## src/rtl/mmio_uart.sv

```systemverilog
// mmio_uart: memory-mapped UART responder on the core's data-memory port.
//
// Register window (decode: mem_addr_i[31:4] == BASE_ADDR[31:4], offset [3:2]):
//   0x0 DATA    write pushes [7:0] into the TX FIFO (dropped when full);
//               read returns {24'b0, rx_byte} and clears rx_valid
//   0x4 STATUS  {frame_err, tx_busy, rx_overrun, rx_valid, tx_empty, tx_full};
//               rx_overrun and frame_err are sticky, cleared by a STATUS read
//   0x8 DIVISOR [15:0] clock cycles per bit; 0 is stored as 1; each FSM
//               picks up a new value only at the start of its next frame
//   0xC CTRL    [0] loopback enable when UART_LOOPBACK_EN is defined, else 0
//
// Optional feature macro: UART_LOOPBACK_EN (RX fed from the TX shifter,
// uart_tx_o held high while CTRL[0] is set).
//
// Ports:
//   clk, rst_n   single clock domain, asynchronous active-low reset
//   wmem_en_i    write strobe from the core MEM stage
//   rmem_en_i    read strobe from the core MEM stage
//   mem_addr_i   byte address
//   wmem_data_i  write data
//   rmem_data_o  combinational read data, 0 when the window is not selected
//   uart_tx_o    serial out, idles high
//   uart_rx_i    serial in, asynchronous to clk
module mmio_uart #(
    parameter logic [31:0] BASE_ADDR = 32'h1000_0000,
    parameter int unsigned CLK_DIV   = 434,
    parameter int unsigned TX_DEPTH  = 8
) (
    input  logic        clk,
    input  logic        rst_n,
    input  logic        wmem_en_i,
    input  logic        rmem_en_i,
    input  logic [31:0] mem_addr_i,
    input  logic [31:0] wmem_data_i,
    output logic [31:0] rmem_data_o,
    output logic        uart_tx_o,
    input  logic        uart_rx_i
);

    localparam int unsigned    AW         = $clog2(TX_DEPTH);
    localparam logic [AW:0]    FULL_COUNT = (AW + 1)'(TX_DEPTH);
    localparam logic [15:0]    DIV_RESET  = 16'(CLK_DIV);

    typedef enum logic [1:0] {S_IDLE, S_START, S_DATA, S_STOP} state_t;

    // ---------------------------------------------------------------- decode
    logic       sel;
    logic [1:0] off;
    logic       data_wr, div_wr, data_rd, status_rd;

    assign sel       = (mem_addr_i[31:4] == BASE_ADDR[31:4]);
    assign off       = mem_addr_i[3:2];
    assign data_wr   = sel & wmem_en_i & (off == 2'd0);
    assign div_wr    = sel & wmem_en_i & (off == 2'd2);
    assign data_rd   = sel & rmem_en_i & (off == 2'd0);
    assign status_rd = sel & rmem_en_i & (off == 2'd1);

    logic unused_bits;
    assign unused_bits = &{1'b0, mem_addr_i[1:0], wmem_data_i[31:16]};

    // --------------------------------------------------------------- divisor
    logic [15:0] div_reg;

    // NOTE: every clocked block uses non-blocking (<=) assignments so all
    // registers update together from pre-edge values; blocking (=) here would
    // make results depend on statement and block ordering.
    always_ff @(posedge clk or negedge rst_n) begin
        if (!rst_n)
            div_reg <= DIV_RESET;
        else if (div_wr)
            div_reg <= (wmem_data_i[15:0] == 16'd0) ? 16'd1 : wmem_data_i[15:0];
    end

    // --------------------------------------------------------------- TX FIFO
    logic [7:0]    fifo_mem [TX_DEPTH];
    logic [AW-1:0] wr_ptr, rd_ptr;
    logic [AW:0]   count;
    logic          tx_full, tx_empty, push, tx_load;

    assign tx_full  = (count == FULL_COUNT);
    assign tx_empty = (count == '0);
    // A pop in the same cycle frees a slot, so a push while full still lands.
    assign push     = data_wr & (!tx_full | tx_load);

    // NOTE: the FIFO storage has no reset; the pointers and count define which
    // entries are valid, so resetting the array would only cost flops.
    always_ff @(posedge clk) begin
        if (push)
            fifo_mem[wr_ptr] <= wmem_data_i[7:0];
    end

    always_ff @(posedge clk or negedge rst_n) begin
        if (!rst_n) begin
            wr_ptr <= '0;
            rd_ptr <= '0;
            count  <= '0;
        end else begin
            if (push)
                wr_ptr <= wr_ptr + 1'b1;
            if (tx_load)
                rd_ptr <= rd_ptr + 1'b1;
            unique case ({push, tx_load})
                2'b10:   count <= count + 1'b1;
                2'b01:   count <= count - 1'b1;
                default: ;
            endcase
        end
    end

    // ---------------------------------------------------------------- TX FSM
    state_t      tx_state;
    logic [7:0]  tx_shift;
    logic [15:0] tx_cnt, tx_div;
    logic [2:0]  tx_bit;
    logic        tx_q, tx_tick, tx_busy;

    assign tx_tick = (tx_cnt == tx_div - 16'd1);
    assign tx_busy = (tx_state != S_IDLE);
    // Load a new frame from IDLE, or straight out of STOP for gapless frames.
    assign tx_load = !tx_empty &&
                     ((tx_state == S_IDLE) || (tx_state == S_STOP && tx_tick));

    always_ff @(posedge clk or negedge rst_n) begin
        if (!rst_n) begin
            tx_state <= S_IDLE;
            tx_shift <= '0;
            tx_cnt   <= '0;
            tx_div   <= DIV_RESET;
            tx_bit   <= '0;
            tx_q     <= 1'b1;
        end else if (tx_load) begin
            tx_shift <= fifo_mem[rd_ptr];
            tx_div   <= div_reg;
            tx_cnt   <= '0;
            tx_q     <= 1'b0;
            tx_state <= S_START;
        end else begin
            unique case (tx_state)
                S_IDLE: ;
                S_START: begin
                    if (tx_tick) begin
                        tx_cnt   <= '0;
                        tx_q     <= tx_shift[0];
                        tx_bit   <= '0;
                        tx_state <= S_DATA;
                    end else begin
                        tx_cnt <= tx_cnt + 16'd1;
                    end
                end
                S_DATA: begin
                    if (tx_tick) begin
                        tx_cnt <= '0;
                        if (tx_bit == 3'd7) begin
                            tx_q     <= 1'b1;
                            tx_state <= S_STOP;
                        end else begin
                            tx_q     <= tx_shift[1];
                            tx_shift <= tx_shift >> 1;
                            tx_bit   <= tx_bit + 3'd1;
                        end
                    end else begin
                        tx_cnt <= tx_cnt + 16'd1;
                    end
                end
                S_STOP: begin
                    if (tx_tick) begin
                        tx_cnt   <= '0;
                        tx_state <= S_IDLE;
                    end else begin
                        tx_cnt <= tx_cnt + 16'd1;
                    end
                end
                default: tx_state <= S_IDLE;
            endcase
        end
    end

    // ------------------------------------------------- loopback / pin muxing
    logic        rx_src;
    logic [31:0] ctrl_rd;

`ifdef UART_LOOPBACK_EN
    logic lb_en;
    logic ctrl_wr;
    assign ctrl_wr = sel & wmem_en_i & (off == 2'd3);

    always_ff @(posedge clk or negedge rst_n) begin
        if (!rst_n)
            lb_en <= 1'b0;
        else if (ctrl_wr)
            lb_en <= wmem_data_i[0];
    end

    assign rx_src    = lb_en ? tx_q : uart_rx_i;
    assign uart_tx_o = lb_en ? 1'b1 : tx_q;
    assign ctrl_rd   = {31'b0, lb_en};
`else
    assign rx_src    = uart_rx_i;
    assign uart_tx_o = tx_q;
    assign ctrl_rd   = 32'b0;
`endif

    // ---------------------------------------------------------------- RX FSM
    // rx_s1/rx_s2 synchronise the pin; rx_s3 is the previous synced value for
    // start-edge detection.
    logic        rx_s1, rx_s2, rx_s3;
    state_t      rx_state;
    logic [15:0] rx_cnt, rx_div;
    logic [2:0]  rx_bit;
    logic [7:0]  rx_shift;
    logic        rx_stop_sample, rx_done, rx_ferr;

    assign rx_stop_sample = (rx_state == S_STOP) && (rx_cnt == rx_div);
    assign rx_done        = rx_stop_sample & rx_s2;
    assign rx_ferr        = rx_stop_sample & !rx_s2;

    always_ff @(posedge clk or negedge rst_n) begin
        if (!rst_n) begin
            rx_s1 <= 1'b1;
            rx_s2 <= 1'b1;
            rx_s3 <= 1'b1;
        end else begin
            rx_s1 <= rx_src;
            rx_s2 <= rx_s1;
            rx_s3 <= rx_s2;
        end
    end

    // rx_cnt counts cycles since the last event starting at 1, so a sample
    // lands when rx_cnt reaches div (div/2 for the start-bit check).
    always_ff @(posedge clk or negedge rst_n) begin
        if (!rst_n) begin
            rx_state <= S_IDLE;
            rx_cnt   <= '0;
            rx_div   <= DIV_RESET;
            rx_bit   <= '0;
            rx_shift <= '0;
        end else begin
            unique case (rx_state)
                S_IDLE: begin
                    if (rx_s3 && !rx_s2) begin
                        rx_cnt   <= 16'd1;
                        rx_div   <= div_reg;
                        rx_state <= S_START;
                    end
                end
                S_START: begin
                    if (rx_cnt >= (rx_div >> 1)) begin
                        rx_cnt   <= 16'd1;
                        rx_bit   <= '0;
                        rx_state <= rx_s2 ? S_IDLE : S_DATA;
                    end else begin
                        rx_cnt <= rx_cnt + 16'd1;
                    end
                end
                S_DATA: begin
                    if (rx_cnt == rx_div) begin
                        rx_cnt   <= 16'd1;
                        rx_shift <= {rx_s2, rx_shift[7:1]};
                        if (rx_bit == 3'd7)
                            rx_state <= S_STOP;
                        else
                            rx_bit <= rx_bit + 3'd1;
                    end else begin
                        rx_cnt <= rx_cnt + 16'd1;
                    end
                end
                S_STOP: begin
                    if (rx_stop_sample)
                        rx_state <= S_IDLE;
                    else
                        rx_cnt <= rx_cnt + 16'd1;
                end
                default: rx_state <= S_IDLE;
            endcase
        end
    end

    // ------------------------------------------------ RX holding and status
    logic [7:0] rx_byte;
    logic       rx_valid, rx_overrun, frame_err;

    always_ff @(posedge clk or negedge rst_n) begin
        if (!rst_n) begin
            rx_byte    <= '0;
            rx_valid   <= 1'b0;
            rx_overrun <= 1'b0;
            frame_err  <= 1'b0;
        end else begin
            // Clear first so a new error in the same cycle is not lost.
            if (status_rd) begin
                rx_overrun <= 1'b0;
                frame_err  <= 1'b0;
            end
            if (rx_ferr)
                frame_err <= 1'b1;
            if (rx_done) begin
                // A DATA read in the same cycle makes room for the new byte.
                if (!rx_valid || data_rd) begin
                    rx_byte  <= rx_shift;
                    rx_valid <= 1'b1;
                end else begin
                    rx_overrun <= 1'b1;
                end
            end else if (data_rd) begin
                rx_valid <= 1'b0;
            end
        end
    end

    // ------------------------------------------------------------- read mux
    // NOTE: the output gets a default before the case so every path assigns
    // it and no latch is inferred.
    always_comb begin
        rmem_data_o = 32'b0;
        if (sel) begin
            unique case (off)
                2'd0: rmem_data_o = {24'b0, rx_byte};
                2'd1: rmem_data_o = {26'b0, frame_err, tx_busy, rx_overrun,
                                     rx_valid, tx_empty, tx_full};
                2'd2: rmem_data_o = {16'b0, div_reg};
                2'd3: rmem_data_o = ctrl_rd;
                default: rmem_data_o = 32'b0;
            endcase
        end
    end

endmodule

```

## config.mk

```make
export PLATFORM = ihp-sg13g2
export DESIGN_NAME = mmio_uart
export DESIGN_NICKNAME = d
export VERILOG_FILES = /design/src/rtl/mmio_uart.sv
export SDC_FILE = /design/constraint.sdc
export NUM_CORES = 1
export LEC_CHECK = 0
export ABC_AREA = 1
export BUFFER_PORTS_ARGS = -buffer_cell sg13g2_buf_1
export CAP_MARGIN = 20
export CORE_MARGIN = 17
export CORE_UTILIZATION = 39
export CTS_CLUSTER_DIAMETER = 80
export DETAILED_ROUTE_END_ITERATION = 10
export PLACE_DENSITY = 0.63
export SLEW_MARGIN = 20
export SYNTH_ARGS = -nofsm -noshare
export SYNTH_HDL_FRONTEND = slang
export SYNTH_SLANG_ARGS = --single-unit
```

## constraint.sdc

```tcl
create_clock -name clk -period 2.25 [get_ports clk]
set_input_delay 0.3375 -clock clk [delete_from_list [all_inputs] [get_ports clk]]
set_output_delay 0.3375 -clock clk [all_outputs]
set_load 0.005 [all_outputs]
```

---- Word-level counts from Yosys, hierarchy flattened ----
Memories as Yosys holds them, arrays and structs flattened.
Index checks and enable logic that the tools add are counted.
word-level totals
  memories ................................ 1
  bits in writable memories ............... 64
  output and inout bits ................... 33
  logic and storage cells ................. 167
  bits of input ports ..................... 69
  bits in registers ....................... 131
operators by class
  add/subtract/negate cells ............... 9
  bitwise operators ....................... 11
  magnitude comparators ................... 1
  reductions and logical operators ........ 38
  equality and inequality tests ........... 33
  mux-type cells .......................... 52
memories
  name      depth  bits a word  rd ports  clocked after memory_dff  wr ports  line  source
  fifo_mem  8      8            1         0                         1         75    logic [7:0] fifo_mem [TX_DEPTH];
operator list
  cell                                                                      count
  16-bit two-way mux                                                        8
  32-bit case mux with 4 select lines                                       1
  16-bit case mux with 4 select lines                                       1
  16-bit by 1-bit adder with 16-bit output (second input constant)          2
  16-bit equality test                                                      2
  32-bit two-way mux                                                        1
  8-bit two-way mux                                                         4
  28-bit by 25-bit equality test with 1-bit output (second input constant)  1
  2-bit two-way mux                                                         11
  2-bit != test (second input constant)                                     11
  3-bit two-way mux                                                         6
  2-bit nonzero test                                                        9
  16-bit by 15-bit greater-or-equal comparator with 1-bit output            1
  16-bit logical NOT                                                        1
  16-bit by 1-bit subtractor with 16-bit output (second input constant)     1
  5-bit AND reduction                                                       3
  2-bit equality test (second input constant)                               7
  1-bit two-way mux                                                         14
  3-bit by 1-bit adder with 3-bit output (second input constant)            4
  3-bit != test (second input constant)                                     4
  3-bit case mux with 2 select lines                                        2
  2-bit AND reduction                                                       5
  1-bit AND                                                                 9
  2-bit by 1-bit equality test with 1-bit output (second input constant)    4
  other kinds (21)                                                          32

---- Depth between registers and ports, before layout ----
Gate-level depths: netlist of run 1.
  depth in word-level cells ............... 9
  mapped depth ............................ 29
  gate-level depth less buffers ........... 26

---- Worst setup path after synthesis of run 1 ----
Ideal clock, no wire load.
  kind .................................... register -> register
  start point ............................. register tx_div[1]
  end point ............................... memory fifo_mem[5][5]
  data required time ...................... 2.123 ns
  period minus slack after synthesis ...... 2.274 ns
  arrival ................................. 2.147 ns
  cell stages (with the launch flop) ...... 20
  slack ................................... -0.024 ns
  setup time .............................. 0.127 ns
  path buffers ............................ 4
  cell sequence ........................... dfrbpq_1 inv_4 nor3_2 nand4_1 nor3_2 nand4_1 nor3_2 xnor2_1 xnor2_1 nand3_1 nand2_2 nand2_2 buf_4 nand3_1 and2_1 buf_8 nand3_1 buf_4 buf_8 o21ai_1
between the ends
  word-level cells in the longest chain between the ends .. 9
RTL lines
  item                                           line  source
  start, declared                                113   logic [15:0] tx_cnt, tx_div;
  start signal, assigned                         133   tx_div <= div_reg;
  16-bit by 1-bit subtractor with 16-bit output  117   assign tx_tick = (tx_cnt == tx_div - 16'd1);
  16-bit equality test                           117
  1-bit logical AND                              121   ((tx_state == S_IDLE) || (tx_state == S_STOP && tx_tick));
  1-bit logical OR                               121
  1-bit logical AND                              120   assign tx_load = !tx_empty &&
  1-bit bitwise OR                               83    assign push = data_wr & (!tx_full | tx_load);
  1-bit AND                                      83
  1-bit two-way mux                              88    if (push)
  1-bit two-way mux (implied by the code)        89    fifo_mem[wr_ptr] <= wmem_data_i[7:0];
  end, declared                                  75
No other way between the ends.

---- Worst setup path after layout of run 1 ----
  start point ............................. register tx_div[1]
  end point ............................... memory fifo_mem[0][0]
The elaborated chain is that of the path after synthesis.

==> results of run 1 <==
## final timing paths
path                            startpoint             end  slack (ns)
max in group asynchronous            rst_n      tx_cnt[13]        1.31
worst min-delay path             uart_rx_i           rx_s1        0.08
min in group asynchronous            rst_n        count[0]        0.33
worst min register to register       rx_s1           rx_s2        0.20
worst max register to register   tx_div[1]  fifo_mem[0][0]       -0.05
worst max-delay path             tx_div[1]  fifo_mem[0][0]       -0.05
## final cells by class
class	count	area share, %
Sequential cell	195	43.5
Multi-Input combinational cell	824	34.2
Timing Repair Buffer	206	8.91
Clock buffer	50	6.88
Inverter	152	3.83
Tie cell	80	2.64
Clock inverter	3	0.0744
## cells in the mapped netlist (all sizes together)
cell type  number  area, um2
nor2          119        875
o21ai         156       1420
a221oi         10        145
and3            1       12.7
tiehi           1       7.26
nor2b          18        163
nor3           31        303
a21oi          65        590
inv           152        835
nand2         247       1810
and4            1       14.5
nor4           22        240
nand4          12        131
nand2b         10       96.2
tielo           1       7.26
mux2            1       18.1
nand3          46        417
xor2           12        174
nand3b          2       25.4
buf            69        664
xnor2          37        537
a21o            4       50.8
dfrbpq        195       9550
a22oi          26        282
and2            4       36.3
## routing by layer
metal	global-route usage [%]	share of wire, %
Metal5	0	0.12
Metal4	0.0206	2.7
Metal3	11.9	42
Metal2	18.9	55
## through the flow
stage                     area [um2]  instances  setup slack [ns]  util [%]
after floorplan                19000       1320           0.00304         -
after global placement         20000       1441           -0.0865      43.5
after detailed placement       20000       1441            -0.125      43.5
after CTS                      21700       1503            -0.100      47.3
after global routing           22000       1510            -0.286      47.8
final                          22000       1510           -0.0498      47.8
## power by group
group | switching (mW) | internal, mW
clock | 1.06 | 2.12
sequential | 0.156 | 4.81
combinational | 0.460 | 0.283
total | 1.68 | 7.21
## cells by family after synthesis
group	synth area share [%]
AND/OR/NAND/NOR	22.4
other	0.0789
AO/OA/AOI/OAI	13.5
XOR/XNOR	3.86
flip-flops	51.9
multiplexers	0.0986
buffers and inverters	8.14
## worst max-delay path, stage by stage, from the launching register on
cell and delay [ns]:
dfrbpq_2 0.19, inv_4 0.03, nor3_2 0.10, nand4_1 0.18, nor3_2 0.13, buf_2 0.11
buf_1 0.06, nand2_1 0.04, nand2_1 0.04, nand2_1 0.07, xnor2_1 0.11, nand2_2 0.07
nor2b_1 0.06, nand2_1 0.07, nor2b_2 0.05, nand3_1 0.08, buf_4 0.11, nand2_2 0.04
nand2_2 0.05, nand3_1 0.05, buf_2 0.09, nand2b_2 0.07, nor2_2 0.06, nand2_2 0.09
buf_8 0.12, nor2_2 0.06, a21oi_2 0.04
## timing repair
action	in CTS	in global routing
setup endpoints to repair	81	126
pin swaps	10	20
setup buffers	9	9
gates cloned	0	0
gates resized for setup	34	44
==> flow_summary_export.csv, run 1 <==
group,metric,value,unit
status,status,"complete, but fails checks",
status,violations,"fanout limit, setup timing",
global_route,grt_pass1_vias,8687,
power,p_leak,1610,nW
setup_path,end_kind,"flip-flop",
die,die_h,251,um
setup_path,cp.arrival,2.55,ns
clocking,path_clk_slew,0.03,ns
layout,areaGrowthSynthToFinish,19.3,%
synthesis,synth.avg_cell_area,14.8,um2
run,drv_cap,0,
route,metal3WireLength,15.2,mm
die,die-width,251,um
sta,max_clock_freq,435,MHz
die,start_util,40.1,%
sta,min_period_over_period,102,%
route,drt-metal2-wl,19.8,mm
sta,setup_tns,-1.44,ns
sta,rsz0062_at_grt,"true",
die,taps,0,
place,dpl.hpwl,27.7,mm
route,drcViolationCount,0,
clocking,cts-hold-fix-buffers,0,
clocking,ctsRootBufferMaster,"buf_8",
clocking,cts_tree,"done",
clocking,clk_latency,0.37,ns
synthesis,syn_inst,1242,
route,vias,8711,
clocking,clock-sinks,195,
place,gp_congestion,0.454,
global_route,grt_max_degree,17,
hold_path,hold_depth,2,
die,core_area,45900,um2
layout,fill_cells,2722,
route,metal4_length,969,um
power,power.density,405,nW/um2
global_route,antenna_found_initial,0,
setup_path,crit_fanout,8,
sta,setup_ws,-0.0498,ns
hold_path,hp-class,"in2reg",
layout,fin_nets,1577,
sta,tightest_slew,0.351,ns
global_route,overflow,0,
sta,clock_skew,0.00650,ns
place,port_buffers,67,
setup_path,crit_type,"reg2reg",
setup_path,critPathRequiredTime,2.50,ns
layout,drive_gt1_share,10.5,%
synthesis,synth-seq-area-share,51.9,%
synthesis,synth_seq_cells,195,
setup_path,r2r_cells,26,
route,wl_per_cell,23.9,um
clocking,cts_buffer_depth,3,
clocking,htree_levels,5,
route,detail-route-antenna-nets,0,
setup_path,start_kind,"flip-flop",
route,viasPerCell,5.77,
layout,layout_commonest_cell,"nand2_1",
sta,drv_fanout,1,
route,drt-total-wl,36.1,mm
power,peakVddDrop,24.9,mV
die,die_area,63100,um2
layout,final_cell_mix,"nand2_1, dfrbpq_1, buf_1",
synthesis,netlist_area,18400,um2
sta,period_minus_slack,2.30,ns
global_route,grt_pass1_wl,56.1,mm
layout,regMostFlops,"fifo_mem",
sta,hold_viol,0,
layout,largest_reg_flops,64,
die,io-pin-count,102,
die,fp-row-count,56,
synthesis,ys_types,33,
sta,setup_viol,66,
synthesis,yosysWarnings,1,
layout,insertedDiodeCount,0,
route,drt_iter0_markers,384,
sta,slew_headroom,86.0,%
sta,hold_ws,0.0802,ns
power,power.total,8.89,mW
clocking,cts_buffers,49,
route,firstDrtPassIters,4,
layout,multi_input_area,7500,um2
global_route,track_usage,7.52,%
sta,maxSlewViolCount,0,
layout,ff_latch_area,9550,um2
Note: power is estimated with default switching activity, not from simulation.
==> run 2, diff against run 1 <==
CORE_MARGIN = 20   (was 17)
PLACE_DENSITY = 0.61   (was 0.63)
clock period = 2.61 ns   (was 2.25 ns; I/O delays follow)
==> run 2 against run 1 <==
Compared with the run above: total power shrank 14%; the flow finishes with violations (fanout limit); first-iteration DRC count shrank 6.8%; register-to-register slack gained 0.29 ns; critical path type unchanged; critical endpoint is now fifo_mem[7][3]; sequential power shrank 14%.
==> flow_summary_export.csv, run 2 (synthesis gave the netlist of run 1 again) <==
group,metric,value,unit
status,status,"complete, but fails checks",
status,violations,"fanout limit",
hold_path,whs_endpoint,"rx_s1",
hold_path,min-delay-start,"uart_rx_i",
sta,hold_viol,0,
global_route,grt_util_metal2,17.5,%
place,gp_congestion,0.468,
sta,max_clock_freq,422,MHz
route,wl_per_cell,23.2,um
sta,maxSlewViolCount,0,
clocking,path_clk_slew,0.03,ns
clocking,cts_buffer_depth,3,
sta,slew_headroom,84.5,%
setup_path,critPathRequiredTime,2.84,ns
setup_path,start_kind,"flip-flop",
layout,final_cell_mix,"nand2_1, dfrbpq_1, o21ai_1",
global_route,antenna_found_initial,0,
setup_path,reg2reg_to,"fifo_mem[7][3]",
die,die-width,257,um
setup_path,critPathSlowestCell,"dfrbpq_2",
clocking,cts-hold-fix-buffers,0,
setup_path,cp_cell_sequence,"nor3_2 > nand4_1 > nor3_2 > nand4_1 > nor3_2 > nand2_2 > a21oi_2 > nand2_1 > nand2_1 > nand3_1 > buf_2 > nand2_2 > nand2_2 > nand3_1 > and2_2 > nand3_1 > buf_4 > buf_1 > o21ai_1",
global_route,grtUsagemetal3,11.0,%
setup_path,cp.arrival,2.60,ns
place,dpl.hpwl,27.0,mm
power,p_leak,1640,nW
clocking,htree_levels,5,
layout,areaGrowthSynthToFinish,15.5,%
layout,insertedDiodeCount,0,
setup_path,rrSetupSlack,0.24,ns
clocking,clock-sinks,195,
global_route,grt_max_degree,17,
hold_path,hold_depth,2,
setup_path,cp_num_buf_inv,3,
setup_path,worstReg2RegStart,"tx_div[0]",
clocking,cts_tree,"done",
route,vias,8325,
clocking,clk_latency,0.37,ns
layout,largest_reg_flops,64,
setup_path,end_kind,"flip-flop",
route,drt-total-wl,34.3,mm
die,fp-row-count,56,
sta,setup_ws,0.240,ns
layout,layout_commonest_cell,"nand2_1",
global_route,top_usage_layer,"Metal2",
setup_path,cp_top_family,"simple AND/OR/NAND/NOR gates",
power,power.total,7.65,mW
setup_path,crit_type,"reg2reg",
route,detail-route-antenna-nets,0,
place,dp_slack,0.0658,ns
die,die_area,66200,um2
setup_path,r2r_cells,19,
layout,utilization,46.3,%
die,io-pin-count,102,
die,taps,0,
layout,fin_nets,1545,
layout,drive_gt1_share,6.50,%
layout,regMostFlops,"fifo_mem",
sta,drv_fanout,1,
clocking,ctsRootBufferMaster,"buf_8",
die,die_h,257,um
die,core_area,45900,um2
sta,clock_skew,0.00851,ns
sta,setup_viol,0,
route,viasPerCell,5.64,
power,power.density,360,nW/um2
sta,min_period_over_period,90.8,%
global_route,use_metal4,0,%
clocking,cts_buffers,49,
run,drv_cap,0,
route,drcViolationCount,0,
die,start_util,40.1,%
setup_path,slowest_delay,0.21,ns
global_route,grt_pass1_vias,8600,
setup_path,crit_fanout,6,
route,drt_iter0_markers,358,
route,firstDrtPassIters,4,
global_route,track_usage,6.97,%
place,port_buffers,67,
layout,fill_cells,2787,
power,peakVddDrop,3.28,mV
sta,period_minus_slack,2.37,ns
hold_path,hp-class,"in2reg",
global_route,grt_pass1_wl,54.7,mm
global_route,overflow,0,
sta,tightest_slew,0.389,ns
## run 2: cell type report
type / count / area [um2] / share of cell area (%)
Timing Repair Buffer: 174 / 1410 / 6.63
Sequential cell: 195 / 9560 / 44.9
Inverter: 152 / 835 / 3.92
Tie cell: 80 / 581 / 2.73
Clock inverter: 3 / 16.3 / 0.0768
Multi-Input combinational cell: 824 / 7360 / 34.6
Clock buffer: 49 / 1500 / 7.07
## run 2: metal layers
| layer | part of all wire [%] | routed length [um] |
|---|---|---|
| Metal2 | 54 | 18600 |
| Metal3 | 43 | 14700 |
| Metal4 | 2.9 | 993 |
| Metal5 | 0 | 0 |
## run 2: power breakdown
group          switching, mW  total [mW]  internal (mW)
logic                  0.389       0.636          0.246
registers              0.129        4.28           4.15
clock network          0.913        2.74           1.82
total                   1.43        7.65           6.21
## run 2: what timing repair did
action / CTS / global route
gates resized for setup: 0 / 27
endpoints found under the setup margin: 0 / 82
setup buffers: 0 / 10
## run 2: worst max-delay path by stage
stage,startpoint,to,slack [ns],depth (start not counted)
2_1_floorplan,tx_div[1],fifo_mem[5][5],0.34,19
5_1_grt,tx_div[0],count[2],-0.05,22
4_1_cts,tx_div[0],fifo_mem[7][2],0.05,18
6_report,tx_div[0],fifo_mem[7][3],0.24,19
3_3_place_gp,tx_div[0],fifo_mem[3][6],0.09,20
3_5_place_dp,tx_div[0],fifo_mem[7][2],0.07,18
## run 2: per-stage QoR
| stage | instances | hold WS [ns] | cell area [um2] | setup TNS, ns |
|---|---|---|---|---|
| after CTS | 1467 | 0.105 | 21100 | 0 |
| after global placement | 1415 | 0.184 | 19500 | 0 |
| after global routing | 1477 | 0.105 | 21300 | -1.22 |
| after detailed placement | 1415 | 0.186 | 19500 | 0 |
| after floorplan | 1320 | 0.184 | 19000 | 0 |
| final | 1477 | 0.132 | 21300 | 0 |
==> run 3, diff against run 2 <==
ABC_AREA = unset   (was 1)
==> run 3 against run 2 <==
Compared with the run above: highest routed layer is now Metal5; largest cell class unchanged; flip-flop and latch count is the same; count of clock-buffer cells in the layout is the same; critical path depth shrank 9; register-to-register slack is essentially flat; critical path type unchanged; die area shrank 0.14%; the run still ends with fanout limit unresolved.
==> flow_summary_export.csv, run 3 <==
group,metric,value,unit
global_route,overflow,0,
route,wl_per_cell,29.4,um
layout,regMostFlops,"fifo_mem",
die,io-pin-count,102,
hold_path,hp-class,"in2reg",
clocking,cts_buffer_depth,3,
setup_path,slowest_delay,0.32,ns
global_route,track_usage,6.57,%
synthesis,ys.flop_type,"dfrbpq_1",
status,violations,"fanout limit",
setup_path,crit_type,"reg2reg",
run,drv_cap,0,
die,core_area,45800,um2
sta,period_minus_slack,2.37,ns
setup_path,critPathRequiredTime,2.86,ns
clocking,postCtsResizedCells,0,
setup_path,r2r_cells,10,
route,drt-total-wl,32.4,mm
setup_path,end_kind,"flip-flop",
setup_path,cp_num_buf_inv,1,
setup_path,cp_cell_sequence,"nand2b_1 > or4_1 > or3_1 > a221oi_1 > and3_2 > and2_1 > a22oi_1 > nor4_2 > buf_2 > mux2_1",
global_route,grt_pass1_vias,7238,
synthesis,synth.most_common_cell,"dfrbpq_1",
sta,rsz0062_at_grt,"false",
clocking,clock-sinks,195,
place,gp_congestion,0.467,
place,dpl_cell_area,19200,um2
layout,insertedDiodeCount,0,
die,start_util,40.1,%
synthesis,netlist_area,18400,um2
die,die-width,257,um
clocking,cts_tree,"done",
setup_path,crit_fanout,8,
place,port_buffers,67,
layout,areaGrowthSynthToFinish,12.9,%
layout,final_cell_mix,"dfrbpq_1, mux2_1, buf_1",
setup_path,cp.arrival,2.62,ns
die,taps,0,
route,viasPerCell,6.22,
hold_path,min-delay-start,"uart_rx_i",
power,p_leak,1680,nW
sta,setup_viol,0,
setup_path,worstReg2RegStart,"tx_div[0]",
clocking,cts-hold-fix-buffers,0,
clocking,path_clk_slew,0.03,ns
sta,maxSlewViolCount,0,
synthesis,synth_seq_cells,195,
route,detail-route-antenna-nets,0,
synthesis,netlist_top_cells_count,"dfrbpq_1, mux2_1, buf_1, nand2_1, o21ai_1",
synthesis,yosysTopAreaCell,"dfrbpq_1",
layout,layout_commonest_cell,"dfrbpq_1",
power,power.density,348,nW/um2
layout,largest_reg_flops,64,
die,die_area,66100,um2
synthesis,syn_inst,926,
status,status,"complete, but fails checks",
clocking,htree_levels,5,
synthesis,synth_top_area_share,52.0,%
synthesis,synth-seq-area-share,52.0,%
layout,fin_nets,1170,
layout,drive_gt1_share,5.90,%
setup_path,rrSetupSlack,0.24,ns
sta,tightest_slew,0.491,ns
setup_path,crit_start,"tx_div[0]",
sta,drv_fanout,1,
setup_path,reg2reg_to,"fifo_mem[5][6]",
synthesis,synth_area_leaders,"dfrbpq_1, mux2_1, xnor2_1, mux4_1, buf_1",
synthesis,yosysWarnings,1,
layout,finalInstanceArea,20700,um2
global_route,grt_pass1_wl,50.1,mm
hold_path,hold_depth,2,
route,drcViolationCount,0,
sta,hold_viol,0,
sta,setup_tns,0,ns
sta,slew_headroom,80.4,%
clocking,cts_buffers,49,
setup_path,cp_top_family,"simple AND/OR/NAND/NOR gates",
clocking,clk_latency,0.37,ns
route,vias,6857,
global_route,antenna_found_initial,0,
route,firstDrtPassIters,4,
clocking,cts_setup_buffers,0,
power,peakVddDrop,3.90,mV
synthesis,synth.avg_cell_area,19.8,um2
sta,min_period_over_period,90.7,%
global_route,grt_max_degree,17,
die,die_h,257,um
sta,max_clock_freq,422,MHz
die,fp-row-count,56,
setup_path,critPathSlowestCell,"or4_1",
setup_path,start_kind,"flip-flop",
hold_path,whs_endpoint,"rx_s1",
route,drt_iter0_markers,284,
clocking,ctsRootBufferMaster,"buf_8",
place,dpl.hpwl,24.3,mm
sta,clock_skew,0.00766,ns
synthesis,ys_types,35,
## run 3: report_power, final
| part | total (mW) | switching [mW] | internal (mW) |
|---|---|---|---|
| Combinational | 0.360 | 0.214 | 0.145 |
| Clock | 2.74 | 0.918 | 1.82 |
| Sequential | 4.12 | 0.0329 | 4.09 |
| Total | 7.22 | 1.17 | 6.05 |
## run 3: per-layer routing
layer   track usage (%)  vias to the layer above  wire length (um)
Metal1                -                     3650                 -
Metal2             16.2                     3138             17900
Metal3             10.6                       67             14200
Metal4                0                        2               296
Metal5                0                        -                 6
## run 3: cell type report
cell class / instances / area (um2)
Timing Repair Buffer: 137 / 1010
Inverter: 29 / 158
Tie cell: 80 / 581
Multi-Input combinational cell: 609 / 7930
Sequential cell: 195 / 9550
Clock inverter: 3 / 16.3
Clock buffer: 49 / 1500
Fill cell: 2644 / 25100
## run 3: kinds of logic (layout without fill, tap and decap cells)
kind of cell | after synthesis | in the layout | synth area share, %
flip-flops | 195 | 195 | 52.0
AO/OA/AOI/OAI | 94 | 94 | 5.12
multiplexers | 168 | 168 | 18.3
XOR/XNOR | 71 | 71 | 5.61
AND/OR/NAND/NOR | 276 | 276 | 14.1
buffers and inverters | 120 | 218 | 4.80
other | 2 | 80 | 0.0790
## run 3: how the worst max path moves through the flow
stage | slack (ns) | to | cells after the start
6_report | 0.24 | fifo_mem[5][6] | 10
3_3_place_gp | 0.24 | div_reg[8] | 14
4_1_cts | 0.17 | fifo_mem[4][7] | 9
5_1_grt | 0.07 | fifo_mem[5][0] | 10
2_1_floorplan | 0.64 | fifo_mem[1][1] | 14
3_5_place_dp | 0.17 | div_reg[8] | 13
## run 3: metrics by stage
| stage | worst slack, ns | hold slack [ns] | power [mW] | utilization, % | std cells |
|---|---|---|---|---|---|
| 3_5_place_dp | 0.165 | 0.185 | 4.51 | 41.9 | 1049 |
| 3_3_place_gp | 0.238 | 0.184 | 4.51 | 41.9 | 1049 |
| 6_report | 0.243 | 0.130 | 7.22 | 45.3 | 1102 |
| 2_1_floorplan | 0.636 | 0.184 | 4.40 | - | 1004 |
| 5_1_grt | 0.0690 | 0.113 | 7.42 | 45.3 | 1102 |
| 4_1_cts | 0.171 | 0.110 | 7.25 | 45.3 | 1101 |
